## src/rtl/if_fetch_stage.sv

```systemverilog
// Instruction-fetch stage: owns the PC, runs a single-outstanding I-memory request,
// and feeds the IF/ID slot through a one-entry hold buffer. Optional BTFN prediction: IF_STATIC_PREDICT_EN.
module if_fetch_stage #(
  parameter logic [31:0] RESET_PC = 32'h0000_0060
) (
  input  logic        clk,
  input  logic        rst_n,
  output logic        imem_read,
  output logic [31:0] imem_address,
  input  logic [31:0] imem_rdata,
  input  logic        imem_resp,
  input  logic        stall_i,
  input  logic        redirect_valid,
  input  logic [31:0] redirect_pc,
  output logic        if_id_valid,
  output logic [31:0] if_id_instruction,
  output logic [31:0] if_id_pc,
  output logic [31:0] if_id_pc_plus4,
  output logic        if_id_br_taken
);

  typedef enum logic [1:0] {S_FETCH, S_HOLD, S_DROP} state_t;

  state_t      state_q, state_d;
  logic [31:0] pc_q, pc_d;
  logic [31:0] stale_q, stale_d;
  logic [31:0] hold_instr_q, hold_instr_d;
  logic [31:0] hold_pc_q, hold_pc_d;
  logic        hold_br_q, hold_br_d;
  logic        out_valid_q, out_valid_d;
  logic [31:0] out_instr_q, out_instr_d;
  logic [31:0] out_pc_q, out_pc_d;
  logic [31:0] out_pc4_q, out_pc4_d;
  logic        out_br_q, out_br_d;

  logic        slot_free;
  logic        pred_taken;
  logic [31:0] next_pc;
  logic        unused_redirect_lsbs;

  assign unused_redirect_lsbs = ^redirect_pc[1:0];

`ifdef IF_STATIC_PREDICT_EN
  logic [31:0] b_imm;

  // Backward conditional branches (negative offset) are predicted taken.
  always_comb begin
    b_imm      = {{20{imem_rdata[31]}}, imem_rdata[7], imem_rdata[30:25],
                  imem_rdata[11:8], 1'b0};
    pred_taken = (imem_rdata[6:0] == 7'b1100011) && imem_rdata[31];
    next_pc    = pred_taken ? (pc_q + b_imm) : (pc_q + 32'd4);
  end
`else
  assign pred_taken = 1'b0;
  assign next_pc    = pc_q + 32'd4;
`endif

  assign slot_free    = !out_valid_q || !stall_i;
  assign imem_read    = rst_n && (state_q != S_HOLD);
  assign imem_address = (state_q == S_DROP) ? stale_q : pc_q;

  assign if_id_valid       = out_valid_q;
  assign if_id_instruction = out_instr_q;
  assign if_id_pc          = out_pc_q;
  assign if_id_pc_plus4    = out_pc4_q;
  assign if_id_br_taken    = out_br_q;

  always_comb begin
    state_d      = state_q;
    pc_d         = pc_q;
    stale_d      = stale_q;
    hold_instr_d = hold_instr_q;
    hold_pc_d    = hold_pc_q;
    hold_br_d    = hold_br_q;
    out_valid_d  = out_valid_q;
    out_instr_d  = out_instr_q;
    out_pc_d     = out_pc_q;
    out_pc4_d    = out_pc4_q;
    out_br_d     = out_br_q;

    if (out_valid_q && !stall_i) begin
      out_valid_d = 1'b0;
      out_br_d    = 1'b0;
    end

    if (redirect_valid) begin
      pc_d        = {redirect_pc[31:2], 2'b00};
      out_valid_d = 1'b0;
      out_br_d    = 1'b0;
      // A request still in flight must be completed at its original address and discarded.
      case (state_q)
        S_FETCH: begin
          if (imem_resp) begin
            state_d = S_FETCH;
          end else begin
            state_d = S_DROP;
            stale_d = pc_q;
          end
        end
        S_HOLD:  state_d = S_FETCH;
        S_DROP:  state_d = imem_resp ? S_FETCH : S_DROP;
        default: state_d = S_FETCH;
      endcase
    end else begin
      case (state_q)
        S_FETCH: begin
          if (imem_resp) begin
            pc_d = next_pc;
            if (slot_free) begin
              out_valid_d = 1'b1;
              out_instr_d = imem_rdata;
              out_pc_d    = pc_q;
              out_pc4_d   = pc_q + 32'd4;
              out_br_d    = pred_taken;
            end else begin
              hold_instr_d = imem_rdata;
              hold_pc_d    = pc_q;
              hold_br_d    = pred_taken;
              state_d      = S_HOLD;
            end
          end
        end
        S_HOLD: begin
          if (slot_free) begin
            out_valid_d = 1'b1;
            out_instr_d = hold_instr_q;
            out_pc_d    = hold_pc_q;
            out_pc4_d   = hold_pc_q + 32'd4;
            out_br_d    = hold_br_q;
            state_d     = S_FETCH;
          end
        end
        S_DROP: begin
          if (imem_resp) state_d = S_FETCH;
        end
        default: state_d = S_FETCH;
      endcase
    end
  end

  always_ff @(posedge clk) begin
    if (!rst_n) begin
      state_q      <= S_FETCH;
      pc_q         <= RESET_PC;
      stale_q      <= '0;
      hold_instr_q <= '0;
      hold_pc_q    <= '0;
      hold_br_q    <= 1'b0;
      out_valid_q  <= 1'b0;
      out_instr_q  <= '0;
      out_pc_q     <= '0;
      out_pc4_q    <= '0;
      out_br_q     <= 1'b0;
    end else begin
      state_q      <= state_d;
      pc_q         <= pc_d;
      stale_q      <= stale_d;
      hold_instr_q <= hold_instr_d;
      hold_pc_q    <= hold_pc_d;
      hold_br_q    <= hold_br_d;
      out_valid_q  <= out_valid_d;
      out_instr_q  <= out_instr_d;
      out_pc_q     <= out_pc_d;
      out_pc4_q    <= out_pc4_d;
      out_br_q     <= out_br_d;
    end
  end

endmodule
```

## config.mk

```make
export PLATFORM = ihp-sg13g2
export DESIGN_NAME = if_fetch_stage
export DESIGN_NICKNAME = d
export VERILOG_FILES = /design/src/rtl/if_fetch_stage.sv
export SDC_FILE = /design/constraint.sdc
export NUM_CORES = 1
export LEC_CHECK = 0
export BUFFER_PORTS_ARGS = -buffer_cell sg13g2_buf_2
export CORE_ASPECT_RATIO = 0.9
export CORE_MARGIN = 20
export CORE_UTILIZATION = 55
export CTS_CLUSTER_DIAMETER = 30
export CTS_CLUSTER_SIZE = 4
export DETAILED_ROUTE_END_ITERATION = 10
export PLACE_DENSITY = 0.9
export SYNTH_ARGS = -nofsm -noshare
export SYNTH_HDL_FRONTEND = slang
export SYNTH_SLANG_ARGS = --single-unit
```

## constraint.sdc

```tcl
create_clock -name clk -period 2.5 [get_ports clk]
set_clock_uncertainty 0.1 [all_clocks]
set_input_delay 0.75 -clock clk [delete_from_list [all_inputs] [get_ports clk]]
set_output_delay 0.75 -clock clk [all_outputs]
set_load 0.005 [all_outputs]
```

# After elaboration in Yosys (flattened, before gate mapping)

Cells that the tools add are included.

$add $sub $neg: 2
Equality and inequality tests: 10
Muxes and demuxes: 32
Bitwise gates (word level): 4
Reductions and logical operators: 17

Operator list:

| operator                | count |
|---|---|
| $mux W32                | 13 |
| $pmux W32 S2            | 3 |
| $add A32 B3 Y32 const B | 2 |
| $mux W2                 | 7 |
| $ne A3 B3 Y1 const B    | 4 |
| $reduce_and A4 Y1       | 2 |
| $mux W1                 | 6 |
| $ne A2 B2 Y1 const B    | 3 |
| $pmux W2 S3             | 1 |
| $reduce_bool A2 Y1      | 3 |
| $reduce_and A5 Y1       | 1 |
| $not A1 Y1              | 4 |
| $pmux W1 S2             | 2 |
| $reduce_and A2 Y1       | 2 |
| $reduce_or A2 Y1        | 2 |
| $reduce_and A3 Y1       | 1 |
| $eq A2 B1 Y1 const B    | 1 |
| $eq A2 B2 Y1 const B    | 1 |
| $logic_and A1 B1 Y1     | 2 |
| $logic_not A1 Y1        | 2 |
| $logic_not A2 Y1        | 1 |
| $ne A2 B1 Y1 const B    | 1 |
| $logic_or A1 B1 Y1      | 1 |

Bits in registers: 228
Input port bits: 69
Output and inout bits: 131
Logic and storage cells: 76

# Depth between registers and ports, before layout

Depth after elaboration: 6
Mapped depth: 11
Gate-level depth less buffers: 6

# Worst setup path before layout

Ideal clock, no wire load.

Path type: in2out
From: input rst_n
To: output imem_read
Arrival time: 1.226 ns
Required time: 1.650 ns
Slack: 0.424 ns
Stages on the path: 4
Path buffers: 3
Path through: buf_1 -> buf_1 -> buf_1 -> nor2b_1

Longest elaborated chain between the ends: 1

RTL lines:

| what                | line | source |
|---|---|---|
| start, declared     | 7    | `input logic rst_n,` |
| $logic_and A1 B1 Y1 | 59   | `assign imem_read = rst_n && (state_q != S_HOLD);` |
| end, declared       | 8    | `output logic imem_read,` |

Every way passes these cells.

# Final worst setup path

From: register state_q[1]
To: output imem_address[12]

Longest elaborated chain between the ends: 2

RTL lines:

| what                   | line | source |
|---|---|---|
| start, declared        | 24   | `state_t state_q, state_d;` |
| start signal, assigned | 155  | `state_q <= state_d;` |
| $eq A2 B2 Y1           | 60   | `assign imem_address = (state_q == S_DROP) ? stale_q : pc_q;` |
| $mux W32               | 60   |  |
| end, declared          | 9    | `output logic [31:0] imem_address,` |

Every way passes these cells.

==> results.md <==
- Fin. Hold Viols: 0
- Min Tclk post-route: roughly 2.4 ns
- Tap cells: 0
- Hold Crit Depth: 2
- First-pass GRT wire length: between 80000 and 90000 um
- Fillers: 1429
- Via count: approximately 12000
- Hold Path Sink: if_id_instruction[8]
- Min-delay src: if_id_instruction[8]
- H-tree lvl count: 4
- Port bufs: about 190
- Sequential-to-total area share from yosys stat: 0.4855
- Die width: roughly 250 um
- Fmax: ~420 MHz
- Skew-Pair Late Insertion Delay: around 0.4 ns
- Syn. warnings: 1
- Post-DR wirelength/cell: approximately 30 um
- Count leader, synth: dfrbpq_1
- Dominant synthesized flop cell: dfrbpq_1
- Core Rows: 49
- Post-CTS Hold Buffers: 0
- R2R Setup Slk: roughly 0.32 ns
- Worst-margin pin slew: 0.5585 ns
- Area Overhead vs Synth: 34.82%
- Antenna violations before repair: 0
- Drt first-iter violations: just over 1000
- Top cell type's share of synthesized area: 0.4855
- Antenna diodes: 0
- Core Box Area: around 0.04 sq mm
- Critical Path Source Type: register
- Sw frac: 0.1749
- PwrDens: about 440 mW/mm^2
- Share of post-route cells with drive strength above 1: 0.1725
- Die Y: between 200 and 250 um
- Routability Congestion: between 0.5 and 0.6
- Final net count: around 1900
- Syn avg cell area: ~17 sq um
- CTS tree: done
- Starting Density: 0.5650
- Clock Power Share: 0.577
- Worst setup margin: between 0.1 and 0.15 ns
- HP Class: register to register
- Largest net degree at the start of global routing: 17
- Gr ovfl total: 0
- Clock Path Buffers: 3
- Sequential Power Share: 0.379
- DRC: 0
- Violated checks: max-fanout violations
- FF-to-FF End: pc_q[29]
- Critical R2R Launch: pc_q[8]
- Post-DP HPWL: approximately 39000 um
- Max_slew headroom: 0.7772
- Multi-input logic area: slightly below 0.01 sq mm
- R2R depth: 7
- Crit. End Element: output pin
- Crit path DAT: ~1.6 ns
- Num CTS Buffers: 85
- Setup WS pre-CTS: a little over 0.3 ns
- Critical path fanouts, max: 8
- Final setup vio count: 0
- Worst-path clk slew: around 0.02 ns
- Flip-flop and latch area: 0.01068 sq mm
- Post-DRT Antenna Nets: 0
- Switch Pwr: about 2300 uW
- DR pass1 iterations: 5
- P_int: around 11000 uW
- Number of global-route vias before repair: about 11000
- Status: finished with violations
- Max-slew violation count: 0
- CTS root buf: buf_8
- Syn Std Cell Area: between 0.02 and 0.025 sq mm
- Routed vias/inst: ~6.2
- Synth top area cells: dfrbpq_1 49%, mux2_1 9.2%, a21oi_1 6.6%, nand2_1 5.9%, and2_1 4.6%
- Die Area: roughly 0.058 sq mm
- Worst EP required: around 1.7 ns
- Post-Route WL: 56780 um
- # IOs: 200
- Max cap viols: 0
- Most frequent cells after synthesis: 218 x dfrbpq_1, 178 x nand2_1, 161 x a21oi_1
- Total Power: around 13000 uW
- Fin Hold WS: a little under 0.2 ns
- Post-synthesis register bit count: around 220
- Fin util: 0.7617
- Final period util: 0.9582
- Post-synth cell types: 32
- IR Drop Worst-Case VDD: 0.005556 V
- Post-Syn Instances: 1320
- CP Class: register to output pin
- Comb pwr share: 0.044
- Leak pwr: approximately 0.87 uW
- Area leader, netlist: dfrbpq_1
- Max-fanout violation count: 1
- Clock sinks: between 200 and 250
- Gr usage total: 0.1275
registers in the layout, summed over array words and instances (netlist names), 2 cells and up:
register and cells:
state_q 2, if_id_pc_plus4 30, stale_q 30, pc_q 30
hold_pc_q 30, if_id_instruction 32, hold_instr_q 32, if_id_pc 30
power by group through the flow:
stage	Clock (uW)	Combinational [uW]	Sequential (uW)
after floorplan	0	361	4920
after global placement	0	515	4950
after detailed placement	0	530	4950
after CTS	7500	553	4920
after global routing	7690	624	4930
final	7510	573	4930
area by class of cell:
| class | count | share of cell area |
|---|---|---|
| multi-input cells | 941 | 0.3322 |
| repair buffers | 336 | 0.09506 |
| clock buffers | 97 | 0.1476 |
| tie cells | 224 | 0.05481 |
| clock inverters | 39 | 0.008075 |
| flip-flops and latches | 218 | 0.3601 |
| inverters | 12 | 0.002202 |
through the flow:
step	area, sq um	TNS [ns]	std cells
after detailed placement	25020	0	1729
final	29660	0	1867
after global routing	29660	-0.1746	1867
after CTS	29640	0	1865
after floorplan	23610	0	1542
after global placement	25020	0	1729
cell usage in the layout (no fill, tap or decap), drive strengths merged, types with 27 or more instances in the layout:
master and count:
nand2 178, tiehi 218, nor2b 71, mux2 113, dfrbpq 218, o21ai 68, xor2 27, and2 112
xnor2 55, inv 51, nor2 36, a21oi 161, buf 433
per-layer routing:
metal	track usage	wire (um)	vias up
Metal1	-	-	5421
Metal2	0.3267	28310	5337
Metal3	0.1852	23100	763
Metal4	0.01554	5284	10
Metal5	0	85	-
worst max-delay path, stage by stage (launching register included):
cell and delay, ns:
dfrbpq_1 0.27, inv_1 0.14, nor2_2 0.08, buf_2 0.09, buf_2 0.12, buf_2 0.15
nand2_1 0.08, o21ai_1 0.08, buf_2 0.13
cell families (layout without fill, tap and decap cells):
group,Yosys count,in the layout,synth area share
simple gates,497,497,0.1954
compound gates,249,249,0.1049
flops,218,218,0.4855
buf+inv,159,484,0.06623
mux,113,113,0.09328
xor+xnor,82,82,0.05410
other cells,2,224,0.0006598
repair_timing:
action                                  CTS  global route
setup buffers                             0             2
pin swaps                                 0             1
endpoints found under the setup margin   20            18
resized for setup                         2             1
worst max path at each step:
stage / startpoint / endpoint / depth (start not counted)
after floorplan: rst_n / imem_read / 4
after global placement: state_q[1] / imem_address[12] / 7
after detailed placement: state_q[1] / imem_address[12] / 7
after CTS: state_q[1] / imem_address[12] / 7
after global routing: state_q[1] / imem_address[27] / 8
final: state_q[1] / imem_address[12] / 8
Note: power is estimated with default switching activity, not from simulation.
